$ cat config.mk
export PLATFORM = asap7
export DESIGN_NAME = freq_avg_lock
export DESIGN_NICKNAME = d
export VERILOG_FILES = /design/src/rtl/freq_avg_lock.sv
export SDC_FILE = /design/constraint.sdc
export NUM_CORES = 1
export LEC_CHECK = 0
export BUFFER_PORTS_ARGS = -buffer_cell BUFx2_ASAP7_75t_R
export CAP_MARGIN = 20
export CELL_PAD_IN_SITES_DETAIL_PLACEMENT = 1
export CELL_PAD_IN_SITES_GLOBAL_PLACEMENT = 1
export CORE_UTILIZATION = 50
export CORNER = WC
export CTS_CLUSTER_SIZE = 20
export DETAILED_ROUTE_END_ITERATION = 12
export HOLD_SLACK_MARGIN = 10.0
export PLACE_DENSITY = 0.89
export SYNTH_ARGS = -nofsm -noshare
export SYNTH_HDL_FRONTEND = slang
export SYNTH_SLANG_ARGS = --single-unit
$ cat constraint.sdc
# times in ps, capacitances in fF
create_clock -name clk -period 1170 [get_ports clk]
set_input_delay 58.5 -clock clk [delete_from_list [all_inputs] [get_ports clk]]
set_output_delay 58.5 -clock clk [all_outputs]
set_load 2 [all_outputs]
$ cat src/rtl/freq_avg_lock.sv
// freq_avg_lock -- windowed frequency averager with lock detection.
//
// Averages the last 2^DEPTH_LOG2 accepted frequency samples in a ring
// buffer and raises `locked` once LOCK_CNT consecutive samples land within
// TOL of the running average. Out-of-range samples are rejected; three in
// a row, or a watchdog expiry with no strobe, flush the window back to IDLE.
//
// Ports:
//   clk       sole clock, rising edge
//   rst       asynchronous active-low reset
//   freq_in   unsigned frequency word, valid with freq_stb
//   freq_stb  one-cycle sample strobe
//   freq_avg  windowed average (held across flushes)
//   avg_vld   one-cycle pulse, freq_avg updated
//   locked    stable-frequency flag
//   reject    one-cycle pulse, sample outside [FMIN, FMAX]
//   timeout   one-cycle pulse, watchdog flush
//
// Build option: define FREQ_AVG_ROUND_EN to round the average to nearest
// instead of truncating.
//
// state | meaning
// ------+--------------------------------------------
// IDLE  | buffer empty
// FILL  | 1 .. 2^DEPTH_LOG2-1 samples held
// TRACK | buffer full, not locked
// LOCK  | buffer full, locked

module freq_avg_lock #(
  parameter int W          = 16,
  parameter int DEPTH_LOG2 = 2,
  parameter int FMIN       = 4500,
  parameter int FMAX       = 5500,
  parameter int TOL        = 50,
  parameter int LOCK_CNT   = 4,
  parameter int TIMEOUT    = 2000000
) (
  input  logic         clk,
  input  logic         rst,
  input  logic [W-1:0] freq_in,
  input  logic         freq_stb,
  output logic [W-1:0] freq_avg,
  output logic         avg_vld,
  output logic         locked,
  output logic         reject,
  output logic         timeout
);

  localparam int DEPTH = 1 << DEPTH_LOG2;
  localparam int AW    = W + DEPTH_LOG2;
  localparam int CW    = DEPTH_LOG2 + 1;
  localparam int LCW   = $clog2(LOCK_CNT + 1);
  localparam int WDW   = $clog2(TIMEOUT + 1);

  localparam logic [W-1:0]   FMIN_W     = W'(FMIN);
  localparam logic [W-1:0]   FMAX_W     = W'(FMAX);
  localparam logic [W-1:0]   TOL_W      = W'(TOL);
  localparam logic [CW-1:0]  DEPTH_C    = CW'(DEPTH);
  localparam logic [LCW-1:0] LOCK_CNT_C = LCW'(LOCK_CNT);
  localparam logic [WDW-1:0] TIMEOUT_C  = WDW'(TIMEOUT);

  typedef enum logic [1:0] {IDLE, FILL, TRACK, LOCK} state_t;

  state_t                state;
  logic [W-1:0]          ring [DEPTH];
  logic [DEPTH_LOG2-1:0] wr_ptr;
  logic [CW-1:0]         count;
  logic [AW-1:0]         acc;
  logic [LCW-1:0]        lock_cnt;
  logic [1:0]            rej_cnt;
  logic [WDW-1:0]        wd_cnt;

  logic           in_range, accept, bad, full, in_tol;
  logic           wd_expire, rej_flush, flush;
  logic [W-1:0]   old_smp, dev, avg_nxt;
  logic [AW-1:0]  acc_nxt;
  logic [CW-1:0]  count_nxt;
  logic [LCW-1:0] lock_cnt_inc;

  always_comb begin
    in_range     = (freq_in >= FMIN_W) && (freq_in <= FMAX_W);
    accept       = freq_stb && in_range;
    bad          = freq_stb && !in_range;
    full         = (count == DEPTH_C);
    // Until the window is full the slot being written holds nothing real.
    old_smp      = full ? ring[wr_ptr] : '0;
    acc_nxt      = acc + AW'(freq_in) - AW'(old_smp);
    count_nxt    = full ? count : count + 1'b1;
    // Deviation is taken against the average as it stands before this sample.
    dev          = (freq_in >= freq_avg) ? (freq_in - freq_avg) : (freq_avg - freq_in);
    in_tol       = (dev <= TOL_W);
    lock_cnt_inc = lock_cnt + 1'b1;
    // A strobe on the expiry cycle reloads the watchdog instead of flushing.
    wd_expire    = !freq_stb && (wd_cnt == WDW'(1));
    rej_flush    = bad && (rej_cnt == 2'd2);
    flush        = wd_expire || rej_flush;
  end

`ifdef FREQ_AVG_ROUND_EN
  localparam int HALF = (DEPTH_LOG2 > 0) ? (1 << (DEPTH_LOG2 - 1)) : 0;
  logic [AW:0] acc_rnd;
  always_comb begin
    acc_rnd = {1'b0, acc_nxt} + (AW+1)'(HALF);
    avg_nxt = acc_rnd[DEPTH_LOG2 +: W];
  end
`else
  always_comb begin
    avg_nxt = acc_nxt[DEPTH_LOG2 +: W];
  end
`endif

  always_ff @(posedge clk or negedge rst) begin
    if (!rst) begin
      state    <= IDLE;
      for (int i = 0; i < DEPTH; i++) ring[i] <= '0;
      wr_ptr   <= '0;
      count    <= '0;
      acc      <= '0;
      lock_cnt <= '0;
      rej_cnt  <= '0;
      wd_cnt   <= '0;
      freq_avg <= '0;
      avg_vld  <= 1'b0;
      locked   <= 1'b0;
      reject   <= 1'b0;
      timeout  <= 1'b0;
    end else begin
      avg_vld <= 1'b0;
      reject  <= 1'b0;
      timeout <= 1'b0;

      // Down-counter; zero means idle (after reset or after an expiry).
      if (freq_stb)
        wd_cnt <= TIMEOUT_C;
      else if (wd_cnt != '0)
        wd_cnt <= wd_cnt - 1'b1;

      if (flush) begin
        state    <= IDLE;
        for (int i = 0; i < DEPTH; i++) ring[i] <= '0;
        wr_ptr   <= '0;
        count    <= '0;
        acc      <= '0;
        lock_cnt <= '0;
        rej_cnt  <= '0;
        locked   <= 1'b0;
        timeout  <= wd_expire;
        reject   <= bad;
      end else if (bad) begin
        reject  <= 1'b1;
        rej_cnt <= rej_cnt + 1'b1;
      end else if (accept) begin
        rej_cnt      <= '0;
        ring[wr_ptr] <= freq_in;
        wr_ptr       <= wr_ptr + 1'b1;
        acc          <= acc_nxt;
        count        <= count_nxt;
        if (count_nxt == DEPTH_C) begin
          freq_avg <= avg_nxt;
          avg_vld  <= 1'b1;
        end
        case (state)
          IDLE, FILL: begin
            state <= (count_nxt == DEPTH_C) ? TRACK : FILL;
          end
          TRACK: begin
            if (in_tol) begin
              lock_cnt <= lock_cnt_inc;
              if (lock_cnt_inc == LOCK_CNT_C) begin
                state  <= LOCK;
                locked <= 1'b1;
              end
            end else begin
              lock_cnt <= '0;
            end
          end
          LOCK: begin
            if (!in_tol) begin
              state    <= TRACK;
              lock_cnt <= '0;
              locked   <= 1'b0;
            end
          end
          default: state <= IDLE;
        endcase
      end
    end
  end

endmodule

$ cat asap7_excerpts/config.mk
# Some lines of asap7/config.mk
# A value set with ?= is a default, which the design's own settings replace.
export DONT_USE_CELLS          = *x1p*_ASAP7* *xp*_ASAP7*
export DONT_USE_CELLS          += SDF* ICG*
export IO_PLACER_H             ?= M4
export IO_PLACER_V             ?= M5
export MIN_ROUTING_LAYER       ?= M2
export MIN_CLK_ROUTING_LAYER   ?= M4
export MAX_ROUTING_LAYER       ?= M7
$ cat asap7_excerpts/tech.lef
# Some lines of asap7/lef/asap7_tech_1x_201209.lef
LAYER M1
  TYPE ROUTING ;
  DIRECTION VERTICAL ;
  PITCH 0.036 ;
  WIDTH 0.018 ;
END M1
LAYER M2
  TYPE ROUTING ;
  DIRECTION HORIZONTAL ;
  WIDTH 0.018 ;
  PITCH 0.045 0.036 ;
END M2
LAYER M3
  TYPE ROUTING ;
  DIRECTION VERTICAL ;
  PITCH 0.036 ;
  WIDTH 0.018 ;
END M3
LAYER M4
  TYPE ROUTING ;
  DIRECTION HORIZONTAL ;
  PITCH 0.048 ;
  WIDTH 0.024 ;
END M4
LAYER M5
  TYPE ROUTING ;
  DIRECTION VERTICAL ;
  PITCH 0.048 ;
  WIDTH 0.024 ;
END M5
LAYER M6
  TYPE ROUTING ;
  DIRECTION HORIZONTAL ;
  PITCH 0.064 ;
  WIDTH 0.032 ;
END M6
LAYER M7
  TYPE ROUTING ;
  DIRECTION VERTICAL ;
  PITCH 0.064 ;
  WIDTH 0.032 ;
  TYPE ROUTING ;
  DIRECTION VERTICAL ;
END M7
# Some lines of asap7/lef/asap7sc7p5t_28_R_1x_220121a.lef
SITE asap7sc7p5t
  CLASS CORE ;
  SIZE 0.054 BY 0.270 ;
END asap7sc7p5t
$ cat asap7_excerpts/setRC.tcl
# Some lines of asap7/setRC.tcl
# Resistance in kohm and capacitance in fF, per um of wire. Final timing uses extracted values instead.
set_layer_rc -layer M2 -resistance 4.62311E-02 -capacitance 1.84542E-01
set_layer_rc -layer M3 -resistance 3.63251E-02 -capacitance 1.53955E-01
set_layer_rc -layer M4 -resistance 2.03083E-02 -capacitance 1.89434E-01
set_layer_rc -layer M5 -resistance 1.93005E-02 -capacitance 1.71593E-01
set_layer_rc -layer M6 -resistance 1.18619E-02 -capacitance 1.76146E-01
set_layer_rc -layer M7 -resistance 1.25311E-02 -capacitance 1.47030E-01
set_wire_rc -signal -resistance 3.23151E-02 -capacitance 1.73323E-01
set_wire_rc -clock -resistance 5.13971E-02 -capacitance 1.44549E-01
$ cat asap7_excerpts/cells.lib
/* Parts of the Liberty data used for synthesis and timing (excerpt, values as in the source).
   Cells: for some kinds of gate, the type with the most total area after synthesis (run 1). It also
   covers part of the worst setup path after synthesis (run 1). Delay tables are given for some arcs
   of that path, cut to the rows and columns near its slews and loads. Where several tables fit an
   arc's edges, the slowest sets its delay; tables that set no delay on this path are left out. The
   other tables are samples, cut to their first index points. All files have the units and
   conditions of the first. Other cells, attributes and tables are omitted. */
/* asap7/lib/NLDM/asap7sc7p5t_AO_RVT_SS_nldm_211120.lib.gz */
library (asap7sc7p5t_AO_RVT_SS_nldm_211120) {
  delay_model : table_lookup;
  capacitive_load_unit (1,ff);
  leakage_power_unit : "1pW";
  time_unit : "1ps";
  voltage_unit : "1V";
  input_threshold_pct_fall : 50;
  input_threshold_pct_rise : 50;
  nom_temperature : 100;
  nom_voltage : 0.63;
  output_threshold_pct_fall : 50;
  output_threshold_pct_rise : 50;
  slew_lower_threshold_pct_fall : 10;
  slew_lower_threshold_pct_rise : 10;
  slew_upper_threshold_pct_fall : 90;
  slew_upper_threshold_pct_rise : 90;
  operating_conditions (PVT_0P63V_100C) {
    process : 1;
    temperature : 100;
    voltage : 0.63;
  }
  lu_table_template (delay_template_7x7_x1) {
    variable_1 : input_net_transition;
    variable_2 : total_output_net_capacitance;
  }
  cell (AO211x2_ASAP7_75t_R) {
    area : 0.23328;
    pin (Y) {
      direction : output;
      function : "(A1 * A2) + (B) + (C)";
      timing () {
        related_pin : "C";
        timing_sense : positive_unate;
        timing_type : combinational;
        when : "(A1 * !A2 * !B)";
        cell_fall (delay_template_7x7_x1) {
          index_1 ("5, 10, 20, 40");
          index_2 ("1.44, 2.88, 5.76");
          values ( \
            "34.6524, 39.9359, 48.6037", \
            "35.7212, 41.0149, 49.6756", \
            "38.1993, 43.502, 52.1666", \
            "43.6756, 48.9364, 57.5958" \
          );
        }
      }
    }
    pin (A1) {
      direction : input;
      capacitance : 0.843544;
      rise_capacitance : 0.834482;
      fall_capacitance : 0.843544;
    }
    pin (A2) {
      direction : input;
      capacitance : 0.793978;
      rise_capacitance : 0.789468;
      fall_capacitance : 0.793978;
    }
    pin (B) {
      direction : input;
      capacitance : 0.768002;
      rise_capacitance : 0.759513;
      fall_capacitance : 0.768002;
    }
    pin (C) {
      direction : input;
      capacitance : 0.807729;
      rise_capacitance : 0.807729;
      fall_capacitance : 0.805662;
    }
  }
}
/* asap7/lib/NLDM/asap7sc7p5t_INVBUF_RVT_SS_nldm_220122.lib.gz */
library (asap7sc7p5t_INVBUF_RVT_SS_nldm_211120) {
  lu_table_template (delay_template_7x7_x1) {
    variable_1 : input_net_transition;
    variable_2 : total_output_net_capacitance;
  }
  cell (INVx1_ASAP7_75t_R) {
    area : 0.04374;
    pin (Y) {
      direction : output;
      function : "!A";
      timing () {
        related_pin : "A";
        timing_sense : negative_unate;
        timing_type : combinational;
        cell_fall (delay_template_7x7_x1) {
          index_1 ("40, 80, 160, 320");
          index_2 ("0.72, 1.44");
          values ( \
            "17.9629, 23.5335", \
            "24.2246, 32.2549", \
            "32.7812, 43.8698", \
            "43.8774, 59.4999" \
          );
        }
      }
    }
    pin (A) {
      direction : input;
      capacitance : 0.578766;
      rise_capacitance : 0.578766;
      fall_capacitance : 0.578112;
    }
  }
}
/* asap7/lib/NLDM/asap7sc7p5t_OA_RVT_SS_nldm_211120.lib.gz */
library (asap7sc7p5t_OA_RVT_SS_nldm_211120) {
  lu_table_template (delay_template_7x7_x1) {
    variable_1 : input_net_transition;
    variable_2 : total_output_net_capacitance;
  }
  cell (OA221x2_ASAP7_75t_R) {
    area : 0.23328;
    pin (Y) {
      direction : output;
      function : "(A1 * B1 * C) + (A1 * B2 * C) + (A2 * B1 * C) + (A2 * B2 * C)";
      timing () {
        related_pin : "B2";
        timing_sense : positive_unate;
        timing_type : combinational;
        when : "(A1 * !A2 * !B1 * C)";
        cell_fall (delay_template_7x7_x1) {
          index_1 ("20, 40, 80");
          index_2 ("1.44, 2.88, 5.76");
          values ( \
            "52.5053, 58.557, 68.1959", \
            "58.6202, 64.6687, 74.2898", \
            "70.9103, 77.0008, 86.6497" \
          );
        }
      }
    }
    pin (A1) {
      direction : input;
      capacitance : 0.803396;
      rise_capacitance : 0.803396;
      fall_capacitance : 0.794871;
    }
    pin (A2) {
      direction : input;
      capacitance : 0.862698;
      rise_capacitance : 0.862698;
      fall_capacitance : 0.849471;
    }
    pin (B1) {
      direction : input;
      capacitance : 0.78509;
      rise_capacitance : 0.78509;
      fall_capacitance : 0.778616;
    }
    pin (B2) {
      direction : input;
      capacitance : 0.84716;
      rise_capacitance : 0.84716;
      fall_capacitance : 0.835798;
    }
    pin (C) {
      direction : input;
      capacitance : 0.839372;
      rise_capacitance : 0.839372;
      fall_capacitance : 0.839136;
    }
  }
}
/* asap7/lib/NLDM/asap7sc7p5t_SEQ_RVT_SS_nldm_220123.lib */
library (asap7sc7p5t_SEQ_RVT_SS_nldm_220123) {
  power_lut_template (passive_power_template_7x1) {
    variable_1 : input_transition_time;
  }
  cell (DFFASRHQNx1_ASAP7_75t_R) {
    area : 0.37908;
    leakage_power () {
      value : 4004.39;
    }
    pin (QN) {
      direction : output;
      function : "IQN";
    }
    pin (CLK) {
      direction : input;
      capacitance : 0.433982;
      rise_capacitance : 0.433982;
      fall_capacitance : 0.433396;
      internal_power () {
        when : "(!D * !RESETN * !SETN * !QN)";
        rise_power (passive_power_template_7x1) {
          index_1 ("5, 10, 20");
          values ( \
            "0.212268, 0.210696, 0.208206" \
          );
        }
      }
    }
    pin (D) {
      direction : input;
      capacitance : 0.527811;
      rise_capacitance : 0.527811;
      fall_capacitance : 0.521693;
    }
    pin (RESETN) {
      direction : input;
      capacitance : 0.704025;
      rise_capacitance : 0.704025;
      fall_capacitance : 0.701066;
    }
    pin (SETN) {
      direction : input;
      capacitance : 1.02641;
      rise_capacitance : 1.02641;
      fall_capacitance : 1.0259;
    }
    ff (IQN,IQNN) {
      clear : "!SETN";
      clocked_on : "CLK";
      next_state : "!D";
      preset : "!RESETN";
    }
  }
}
/* asap7/lib/NLDM/asap7sc7p5t_SIMPLE_RVT_SS_nldm_211120.lib.gz */
library (asap7sc7p5t_SIMPLE_RVT_SS_nldm_211120) {
  lu_table_template (delay_template_7x7_x1) {
    variable_1 : input_net_transition;
    variable_2 : total_output_net_capacitance;
  }
  power_lut_template (power_template_7x7_x1) {
    variable_1 : input_transition_time;
    variable_2 : total_output_net_capacitance;
  }
  cell (FAx1_ASAP7_75t_R) {
    area : 0.20412;
    pin (CON) {
      direction : output;
      function : "(!A * !B) + (!A * !CI) + (!B * !CI)";
    }
    pin (SN) {
      direction : output;
      function : "(A * B * !CI) + (A * !B * CI) + (!A * B * CI) + (!A * !B * !CI)";
      timing () {
        related_pin : "CI";
        timing_sense : non_unate;
        timing_type : combinational;
        cell_fall (delay_template_7x7_x1) {
          index_1 ("10, 20, 40, 80");
          index_2 ("2.88, 5.76");
          values ( \
            "123.472, 210.857", \
            "126.206, 213.681", \
            "131.954, 219.556", \
            "144.873, 230.908" \
          );
        }
      }
    }
    pin (A) {
      direction : input;
      capacitance : 1.68142;
      rise_capacitance : 1.68142;
      fall_capacitance : 1.67812;
    }
    pin (B) {
      direction : input;
      capacitance : 1.83977;
      rise_capacitance : 1.83875;
      fall_capacitance : 1.83977;
    }
    pin (CI) {
      direction : input;
      capacitance : 1.3961;
      rise_capacitance : 1.3915;
      fall_capacitance : 1.3961;
    }
  }
  cell (NAND2x1_ASAP7_75t_R) {
    area : 0.08748;
    leakage_power () {
      value : 1019.9;
    }
    pin (Y) {
      direction : output;
      function : "(!A) + (!B)";
    }
    pin (A) {
      direction : input;
      capacitance : 0.924899;
      rise_capacitance : 0.924899;
      fall_capacitance : 0.89242;
    }
    pin (B) {
      direction : input;
      capacitance : 0.924444;
      rise_capacitance : 0.924352;
      fall_capacitance : 0.924444;
    }
  }
  cell (XNOR2x2_ASAP7_75t_R) {
    area : 0.16038;
    leakage_power () {
      value : 3279.96;
    }
    pin (Y) {
      direction : output;
      function : "(A * B) + (!A * !B)";
      internal_power () {
        related_pin : "B";
        when : "!A";
        rise_power (power_template_7x7_x1) {
          index_1 ("5, 10, 20");
          index_2 ("1.44, 2.88");
          values ( \
            "0.379542, 0.384957", \
            "0.376069, 0.38137", \
            "0.372643, 0.377975" \
          );
        }
      }
    }
    pin (A) {
      direction : input;
      capacitance : 0.902191;
      rise_capacitance : 0.901377;
      fall_capacitance : 0.902191;
    }
    pin (B) {
      direction : input;
      capacitance : 0.858791;
      rise_capacitance : 0.858791;
      fall_capacitance : 0.773648;
    }
  }
}
Word-level counts from Yosys, hierarchy flattened:

Cells that the tools add are included.

* add/subtract/negate cells: 9
* $lt $le $gt $ge: 6
* eq/ne operators: 12
* muxes and demuxes: 54
* bitwise gates (word level): 3
* reductions and logical operators: 21

Operator list (count)
* $mux 64: 3
* $mux 16: 5
* $bwmux 64: 1
* $mux 18: 3
* $mux 21: 2
* $bmux 16 s2: 1
* $demux 16 s2: 1
* $sub 16x16->16: 2
* $mux 3: 9
* $mux 2: 13
* $eq 21x1->1 const B: 1
* $reduce_bool 21->1: 1
* $sub 21x1->21 const B: 1
* $add 18x16->18: 1
* $sub 18x16->18: 1
* $ge 16x13->1 const B: 1
* $ge 16x16->1: 1
* $le 16x13->1 const B: 1
* $le 16x6->1 const B: 1
* $mux 1: 13
* $eq 3x3->1 const B: 3
* $ne 3x3->1 const B: 3
* $reduce_and 4->1: 2
* $add 3x1->3 const B: 2
* other kinds (21): 33

* register bits: 135
* bits of input ports: 19
* output and inout port bits: 20
* word-level logic and storage cells: 121

Logic depth before layout (Yosys ltp):

Gate-level depths: netlist (run 1).

* depth after elaboration: 9
* gate-level depth with buffers: 21
* depth with buffers taken out: 18

Worst setup path before layout (run 1):

OpenSTA, ideal clock, no wires.

* path kind: register -> register
* from: register wr_ptr[1]
* to: register freq_avg[14]
* library setup time: 11.2 ps
* arrival: 1032.6 ps
* data required time: 1158.8 ps
* slack: 126.3 ps
* stages on the path, launching flop included: 22
* path buffers: 4
* period minus slack after synthesis: 1043.7 ps
* cells stage by stage: DFFASRHQNx1 -> BUFx2 -> BUFx2 -> BUFx2 -> NAND2x1 -> OA211x2 -> OAI21x1 -> FAx1 -> FAx1 -> INVx1 -> MAJx2 -> OA221x2 -> OA22x2 -> OA21x2 -> AO211x2 -> AO21x1 -> AO31x2 -> OAI21x1 -> AND4x1 -> OAI21x1 -> OA211x2 -> BUFx2

* word-level cells in the longest chain between the ends: 6

Ends and longest elaborated chain
* start: declaration: line 66 `logic [DEPTH_LOG2-1:0] wr_ptr;`
* start signal: assignment: line 155 `wr_ptr <= wr_ptr + 1'b1;`
* $not 2->3 (implied by the code): line 86 `old_smp = full ? ring[wr_ptr] : '0;`
* $bmux 16 s2: line 86
* $mux 16 (implied by the code) (2 in series): line 86
* $mux 16: line 86
* $sub 18x16->18: line 87 `acc_nxt = acc + AW'(freq_in) - AW'(old_smp);`
* end signal: assignment: line 159 `freq_avg <= avg_nxt;`
* end: declaration: line 42 `output logic [W-1:0] freq_avg,`

No other way between the ends. The select of a mux whose other input is x is not followed.
A chain may end at the register's enable or synchronous reset.

Worst setup path after layout (run 1):

* from: register wr_ptr[0]
* to: register freq_avg[14]

Same word-level chain as after synthesis.

The excerpt's cells in the synthesized netlist (run 1):

Instances and area
* DFFASRHQNx1: count 135, area of all instances 51.176 µm²
* XNOR2x2: count 42, area of all instances 6.736 µm²
* NAND2x1: count 72, area of all instances 6.299 µm²
* INVx1: count 107, area of all instances 4.680 µm²
* FAx1: count 18, area of all instances 3.674 µm²
* AO211x2: count 3, area of all instances 0.700 µm²
* OA221x2: count 2, area of all instances 0.467 µm²
* types not in the excerpt (35): count 674, area of all instances 71.384 µm²
* total: count 1053, area of all instances 145.115 µm²

Cell delays on the worst setup path before layout (run 1):

OpenSTA, ideal clock, no wires.

* path kind: register -> register
* clock arrival at the launching flip-flop: 0.0 ps

Arc by arc
* DFFASRHQNx1: arc CLK to QN, edge in and out rise to rise, slew at the input 0.0 ps, fanout 1, output load 0.51 fF, arc delay 71.2 ps
* BUFx2: arc A to Y, edge in and out rise to rise, slew at the input 26.5 ps, fanout 7, output load 4.74 fF, arc delay 43.6 ps
* BUFx2: arc A to Y, edge in and out rise to rise, slew at the input 39.4 ps, fanout 10, output load 7.23 fF, arc delay 56.2 ps
* BUFx2: arc A to Y, edge in and out rise to rise, slew at the input 56.7 ps, fanout 10, output load 7.86 fF, arc delay 62.8 ps
* NAND2x1: arc A to Y, edge in and out rise to fall, slew at the input 61.5 ps, fanout 1, output load 0.36 fF, arc delay 18.6 ps
* OA211x2: arc B to Y, edge in and out fall to fall, slew at the input 17.6 ps, fanout 1, output load 0.87 fF, arc delay 54.3 ps
* OAI21x1: arc A2 to Y, edge in and out fall to rise, slew at the input 21.9 ps, fanout 1, output load 1.39 fF, arc delay 23.7 ps
* FAx1: arc CI to SN, edge in and out rise to fall, slew at the input 33.4 ps, fanout 3, output load 2.89 fF, arc delay 130.5 ps
* FAx1: arc B to CON, edge in and out fall to rise, slew at the input 95.7 ps, fanout 2, output load 1.44 fF, arc delay 67.0 ps
* INVx1: arc A to Y, edge in and out rise to fall, slew at the input 87.7 ps, fanout 1, output load 0.88 fF, arc delay 26.9 ps
* MAJx2: arc C to Y, edge in and out fall to fall, slew at the input 29.0 ps, fanout 2, output load 1.38 fF, arc delay 47.7 ps
* OA221x2: arc B2 to Y, edge in and out fall to fall, slew at the input 21.2 ps, fanout 3, output load 1.75 fF, arc delay 54.2 ps
* OA22x2: arc A1 to Y, edge in and out fall to fall, slew at the input 24.1 ps, fanout 1, output load 0.51 fF, arc delay 38.8 ps
* OA21x2: arc A1 to Y, edge in and out fall to fall, slew at the input 14.2 ps, fanout 2, output load 1.32 fF, arc delay 38.1 ps
* AO211x2: arc C to Y, edge in and out fall to fall, slew at the input 17.3 ps, fanout 3, output load 1.89 fF, arc delay 39.2 ps
* AO21x1: arc A1 to Y, edge in and out fall to fall, slew at the input 19.0 ps, fanout 1, output load 0.95 fF, arc delay 35.1 ps
* AO31x2: arc A2 to Y, edge in and out fall to fall, slew at the input 20.0 ps, fanout 4, output load 3.19 fF, arc delay 37.8 ps
* OAI21x1: arc A2 to Y, edge in and out fall to rise, slew at the input 22.6 ps, fanout 4, output load 2.38 fF, arc delay 30.2 ps
* AND4x1: arc C to Y, edge in and out rise to rise, slew at the input 72.8 ps, fanout 1, output load 1.03 fF, arc delay 58.2 ps
* OAI21x1: arc A1 to Y, edge in and out rise to fall, slew at the input 28.3 ps, fanout 1, output load 0.36 fF, arc delay 14.0 ps
* OA211x2: arc B to Y, edge in and out fall to fall, slew at the input 22.6 ps, fanout 1, output load 0.51 fF, arc delay 54.5 ps
* BUFx2: arc A to Y, edge in and out fall to fall, slew at the input 19.7 ps, fanout 1, output load 0.52 fF, arc delay 29.9 ps

* arrival: 1032.6 ps
* data required time: 1158.8 ps
* slack: 126.3 ps

==> results of run 1 <==
[cells in the mapped netlist, drive strengths merged]
master and number:
AOI211 4, NAND3 4, BUF 66, NAND2 73
AND3 32, NOR2 48, AND5 9, AOI221 2
AND4 15, DFFASRHQN 135, MAJ 28, FA 18
AO221 3, OA21 56, XOR2 31, OR4 7
OR3 31, OA211 50, OA22 8, XNOR2 44
OAI21 38, OA31 1, OA221 2, AO21 64
AO32 12, NOR3 1, OR2 32, OAI22 10
AOI21 17, OR5 2, AND2 65, AO31 4
AOI22 1, AO211 3, INV 107, TIEHI 1
AO22 29
[worst reg2reg max path, stage by stage (launching register included)]
cell and delay (ps):
DFFASRHQNx1 162, INVx1 40, OA211x2 68, OAI21x1 25, FAx1 139, FAx1 87, INVx1 31, MAJx2 50
OA221x2 57, OA22x2 42, OA21x2 40, AO211x2 42, AO21x1 37, AO31x2 41, OAI21x1 36, AND4x1 62
OAI21x1 15, OA211x2 64
[cells in the final DEF, fill, tap and decap left out, drive strengths merged]
master and instances:
OA31 1, NAND3 4, AND5 9, DFFASRHQN 135, AND4 15, OR5 2
AO221 3, AO211 3, XOR2 31, OR2 32, OAI21 38, AO31 4
MAJ 28, OR4 7, OA211 50, OA221 2, AOI211 4, INV 111
FA 18, TIEHI 135, NAND2 73, NOR2 48, AO22 29, XNOR2 44
AO32 12, AOI21 17, AO21 64, AOI221 2, AOI22 1, AND3 32
OR3 31, AND2 65, NOR3 1, OA22 8, OA21 56, OAI22 10
BUF 92
[state kept, by name, summed over array words and instances, names as in the netlist]
name / count
acc: 18
avg_vld: 1
count: 3
freq_avg: 16
lock_cnt: 3
locked: 1
rej_cnt: 2
reject: 1
ring: 64
state: 2
timeout: 1
wd_cnt: 21
wr_ptr: 2
[power by group]
part / switching (mW) / internal, mW / total [mW]
clock: 0.0422 / 0.0682 / 0.110
sequential: 0.0157 / 0.0955 / 0.111
combinational: 0.0867 / 0.0840 / 0.172
total: 0.145 / 0.248 / 0.394
[area by class of cell]
type	instances	area [um2]	share of cell area
multi-input cells	744	84.1	0.526
flip-flops and latches	135	51.2	0.320
tie cells	135	5.90	0.0369
repair buffers	66	5.12	0.0320
clock buffers	26	4.88	0.0306
inverters	107	4.68	0.0293
well taps	124	3.62	0.0226
clock inverters	4	0.350	0.00219
[timing repair]
item,CTS,global route
setup buffers,0,0
hold buffers,16,1
endpoints found under the hold margin,106,2
[metal layers]
metal / up-vias / global-route usage
M1: 3751 / -
M2: 6047 / 0.262
M3: 628 / 0.236
M4: 45 / 0.0182
M5: 0 / 0.0198
M6: 0 / 0
M7: - / 0
[per-stage QoR]
| step | std cells | hold slack (ps) | cell area (um2) | utilization | setup slack [ps] |
|---|---|---|---|---|---|
| finish | 1341 | 17.7 | 160 | 0.561 | 121 |
| global route | 1341 | 11.8 | 160 | 0.561 | 82.3 |
| CTS | 1340 | 15.8 | 160 | 0.561 | 132 |
| detailed placement | 1294 | 84.9 | 153 | 0.538 | 141 |
| global placement | 1294 | 83.7 | 153 | 0.538 | 157 |
| floorplan | 1187 | 30.3 | 151 | - | 126 |
[logic make-up after synthesis]
group	count (synthesis)	synth area share
AND/OR/NAND/NOR	319	0.202
AO/OA/AOI/OAI	304	0.244
buffers and inverters	173	0.0676
flip-flops	135	0.353
XOR/XNOR	75	0.0831
adder cells (fa/ha/maj)	46	0.0506
other	1	0.000301
[worst max-delay path by stage]
| stage | startpoint | end | slack, ps | cells past startpoint |
|---|---|---|---|---|
| floorplan | wr_ptr[1]$_DFFE_PN0P_ | freq_avg[14]$_DFFE_PN0P_ | 126 | 21 |
| CTS | wr_ptr[0]$_DFFE_PN0P_ | freq_avg[14]$_DFFE_PN0P_ | 132 | 17 |
| global placement | wr_ptr[0]$_DFFE_PN0P_ | freq_avg[14]$_DFFE_PN0P_ | 157 | 17 |
| detailed placement | wr_ptr[0]$_DFFE_PN0P_ | freq_avg[14]$_DFFE_PN0P_ | 141 | 17 |
| global route | wr_ptr[0]$_DFFE_PN0P_ | freq_avg[14]$_DFFE_PN0P_ | 82 | 17 |
| finish | wr_ptr[0]$_DFFE_PN0P_ | freq_avg[14]$_DFFE_PN0P_ | 121 | 17 |
==> impl_metrics.tcl, run 1 <==
set metrics [dict create \
    status "complete, no violations" \
    dr.pass1.iters 4 \
    drc 0 \
    die_x_um 19.0 \
    drt_iter0_drc 305 \
    slew-limit-headroom 0.259 \
    n_antenna_cell 0 \
    cts_tree "built" \
    power_density_mw_per_mm2 2460 \
    area_growth_pct 10.1 \
    cp_data_arrival_time_ps 1162 \
    synthCells 1053 \
    synth_top_cell_by_area "DFFASRHQNx1" \
    crit_type "reg2reg" \
    globalRoute.totalOverflow 0 \
    via_count 10471 \
    grt_usage 0.111 \
    drive_gt1_frac 0.346 \
    fin_crit_ps 1049 \
    slowest_stage "DFFASRHQNx1" \
    core-area_um2 285 \
    start_util 0.510 \
    nNetsFinal 1243 \
    worstReg2RegStart "wr_ptr[0]$_DFFE_PN0P_" \
    fin_worst_skew_ps 9.93 \
    maxCapViolCount 0 \
    routedWlPerCell_um 2.43 \
    synth_top_cell_area_share 0.353 \
    synthesis.area_um2 145 \
    path_common_cell "OAI21x1" \
    n_fill_cell 1980 \
    hpwl_um 2390 \
    syn_area_per_cell_um2 0.138 \
    cp.required_ps 1283 \
    period_share 0.897 \
    min_from "freq_stb" \
    reg2reg_to "freq_avg[14]$_DFFE_PN0P_" \
    drv_slew 0 \
    irDropWorstVdd_v 0.000966 \
    clock_latency_ps 128 \
    die_y_um 19.0 \
    routed-wl-m4_um 328 \
    wl_m3_um 1710 \
    cts.sinks 135 \
    first_global_vias 9704 \
    clockBufferDepth 2 \
    die_area_um2 362 \
    clkTransAtPathRegs_ps 22 \
    portBuffers 38 \
    synth-seq-cells 135 \
    fmax_ghz 0.953 \
    tightest_slew_ps 237 \
    synthTopCellsByArea "DFFASRHQNx1 (35%), XNOR2x2 (4.6%), NAND2x1 (4.3%)" \
    finalSetupTns_ps 0 \
    reg2reg_setup_slack_ps 121 \
    ys_seq_area_frac 0.353 \
    cts_made_buffers 17 \
    holdPathStages 3 \
    routed.top_layer "M5" \
    r2r_cells 17 \
    clockRootBuffer "BUFx4" \
    grt_first_pass_wirelength_um 5120 \
    cpLargestDelayFamily "compound AO/OA/AOI/OAI gates" \
    ant_nets 0 \
    grt_max_degree 71 \
    yosys_warnings 1 \
    final-hold-violation-count 0 \
    synth_cell_types 42 \
    crit_fanout 18 \
    gp_congestion 0.573 \
    start_kind "register" \
    finalPower_mw 0.394 \
    min-delay-path-class "in2reg" \
    fp-row-count 62 \
    num_io_pins 39 \
    wl_um 3260 \
    post_drt_via_cell_ratio 7.81 \
    crit_chain "INVx1 > OA211x2 > OAI21x1 > FAx1 > FAx1 > INVx1 > MAJx2 > OA221x2 > OA22x2 > OA21x2 > AO211x2 > AO21x1 > AO31x2 > OAI21x1 > AND4x1 > OAI21x1 > OA211x2" \
    max_stage_delay_ps 162 \
    m2Wirelength_um 1170 \
    leakagePower_nw 1630 \
    worst-path-buf-inv 2 \
    worstSetupEndpointType "register" \
    htree_levels 4 \
    rsz0062_at_grt "false" \
    setup_violations 0 \
    min_delay_worst_endpoint "wd_cnt[7]$_DFFE_PN0P_" \
]
Note: power is estimated with default switching activity, not from simulation.
==> run 2: changes to the inputs <==
Settings changed: MAX_ROUTING_LAYER set to M5.
==> impl_metrics.tcl, run 2 (same netlist as run 1, synthesis figures left out) <==
set metrics [dict create \
    first_global_vias 9780 \
    clockBufferDepth 2 \
    wl_um 3260 \
    n_antenna_cell 0 \
    routed-wl-m4_um 336 \
    rsz0062_at_grt "false" \
    die_x_um 19.0 \
    path_common_cell "OAI21x1" \
    core-area_um2 285 \
    fin_crit_ps 1075 \
    m2Wirelength_um 1190 \
    maxCapViolCount 0 \
    via_count 10449 \
    min-delay-path-class "in2async" \
    leakagePower_nw 1620 \
    grt_max_degree 71 \
    portBuffers 38 \
    power_density_mw_per_mm2 2450 \
    fin_worst_skew_ps 11.4 \
    clockRootBuffer "BUFx4" \
    fp-row-count 62 \
    drt_iter0_drc 255 \
    period_share 0.919 \
    crit_fanout 49 \
    crit_chain "BUFx6f > OA211x2 > OAI21x1 > FAx1 > FAx1 > INVx1 > MAJx2 > OA221x2 > OA22x2 > OA21x2 > AO211x2 > AO21x1 > AO31x2 > OAI21x1 > AND4x1 > OAI21x1 > OA211x2" \
    wl_m3_um 1680 \
    dp_slack_ps 128 \
    drc 0 \
    tightest_slew_ps 246 \
    most-common-layout-cells "DFFASRHQNx1 (135), TIEHIx1 (135), INVx1 (107)" \
    routedWlPerCell_um 2.43 \
    status "complete, no violations" \
    cts_tree "built" \
    cts.sinks 135 \
    die_y_um 19.0 \
    finalSetupTns_ps 0 \
    start_kind "register" \
    gp_congestion 0.616 \
    irDropWorstVdd_v 0.00104 \
    crit_type "reg2reg" \
    dr.pass1.iters 4 \
    num_io_pins 39 \
    max_stage_delay_ps 139 \
    top_regs "ring: 64 flops, wd_cnt: 21 flops, acc: 18 flops" \
    n_fill_cell 1984 \
    grt_first_pass_wirelength_um 5090 \
    hpwl_um 2400 \
    area_growth_pct 9.98 \
    cts_made_buffers 17 \
    holdWs_ps 12.3 \
    start_util 0.510 \
    nNetsFinal 1242 \
    worstSetupEndpointType "register" \
    final-hold-violation-count 0 \
    ant_nets 0 \
    largest_reg_flops 64 \
    globalRoute.totalOverflow 0 \
    grt_usage 0.144 \
    cp.required_ps 1282 \
    drv_slew 0 \
    htree_levels 4 \
    cp_data_arrival_time_ps 1187 \
    fmax_ghz 0.930 \
    post_drt_via_cell_ratio 7.79 \
    clkTransAtPathRegs_ps 23 \
    setup_slack_ps 94.9 \
    setup_violations 0 \
    die_area_um2 362 \
    slowest_stage "FAx1" \
    slew-limit-headroom 0.232 \
    clock_latency_ps 128 \
    drive_gt1_frac 0.346 \
    largest_register "ring" \
]
==> run 2: what timing repair did <==
item,4_1_cts,5_1_grt
hold buffers,16,0
hold endpoints to repair,109,0
setup buffers,0,0
==> run 2: where the power goes <==
part	switching, mW	internal [mW]	total, mW
Sequential	0.0157	0.0955	0.111
Combinational	0.0862	0.0840	0.171
Clock	0.0449	0.0625	0.107
Total	0.147	0.242	0.390
==> run 2: path summary, 6_finish.rpt <==
path / start / end / slack (ps) / cells after the start
max reg2reg: wr_ptr[1]$_DFFE_PN0P_ / freq_avg[14]$_DFFE_PN0P_ / 95 / 17
min in group clk: freq_stb / wd_cnt[7]$_DFFE_PN0P_ / 18 / 3
min: rst / wd_cnt[16]$_DFFE_PN0P_ / 12 / 4
max in group asynchronous: rst / ring[34]$_DFFE_PN0P_ / 1063 / 4
min reg2reg: ring[23]$_DFFE_PN0P_ / ring[23]$_DFFE_PN0P_ / 85 / 1
max: wr_ptr[1]$_DFFE_PN0P_ / freq_avg[14]$_DFFE_PN0P_ / 95 / 17
==> run 2: layout make-up <==
| class | instances | area, um2 | area share |
|---|---|---|---|
| clock inverters | 9 | 0.787 | 0.00493 |
| clock buffers | 22 | 4.30 | 0.0270 |
| repair buffers | 65 | 5.04 | 0.0316 |
| flip-flops and latches | 135 | 51.2 | 0.321 |
| inverters | 107 | 4.68 | 0.0293 |
| tie cells | 135 | 5.90 | 0.0370 |
| multi-input cells | 744 | 84.1 | 0.527 |
| well taps | 124 | 3.62 | 0.0227 |
==> run 2: metal layers <==
layer  global-route usage  vias to the layer above  share of wire
M4                 0.0180                       50           0.10
M1                      -                     3750              -
M3                  0.233                      648           0.52
M7                      -                        -              0
M2                  0.263                     6001           0.36
M6                      -                        0              0
M5                 0.0223                        0          0.016
==> run 2: critical path: cells and delay by family, from the launching register on <==
family	cells	cell delay, ps
adder cells (fa/ha/maj)	3	278
buffers and inverters	2	94
AO/OA/AOI/OAI	11	478
flip-flops	1	116
AND/OR/NAND/NOR	1	65
==> run 2: stage by stage <==
stage / cells / instance area, um2 / power (mW) / util
2_1_floorplan: 1187 / 151 / 0.261 / -
3_3_place_gp: 1294 / 153 / 0.278 / 0.538
3_5_place_dp: 1294 / 153 / 0.281 / 0.538
4_1_cts: 1341 / 160 / 0.390 / 0.560
5_1_grt: 1341 / 160 / 0.403 / 0.560
6_report: 1341 / 160 / 0.390 / 0.560
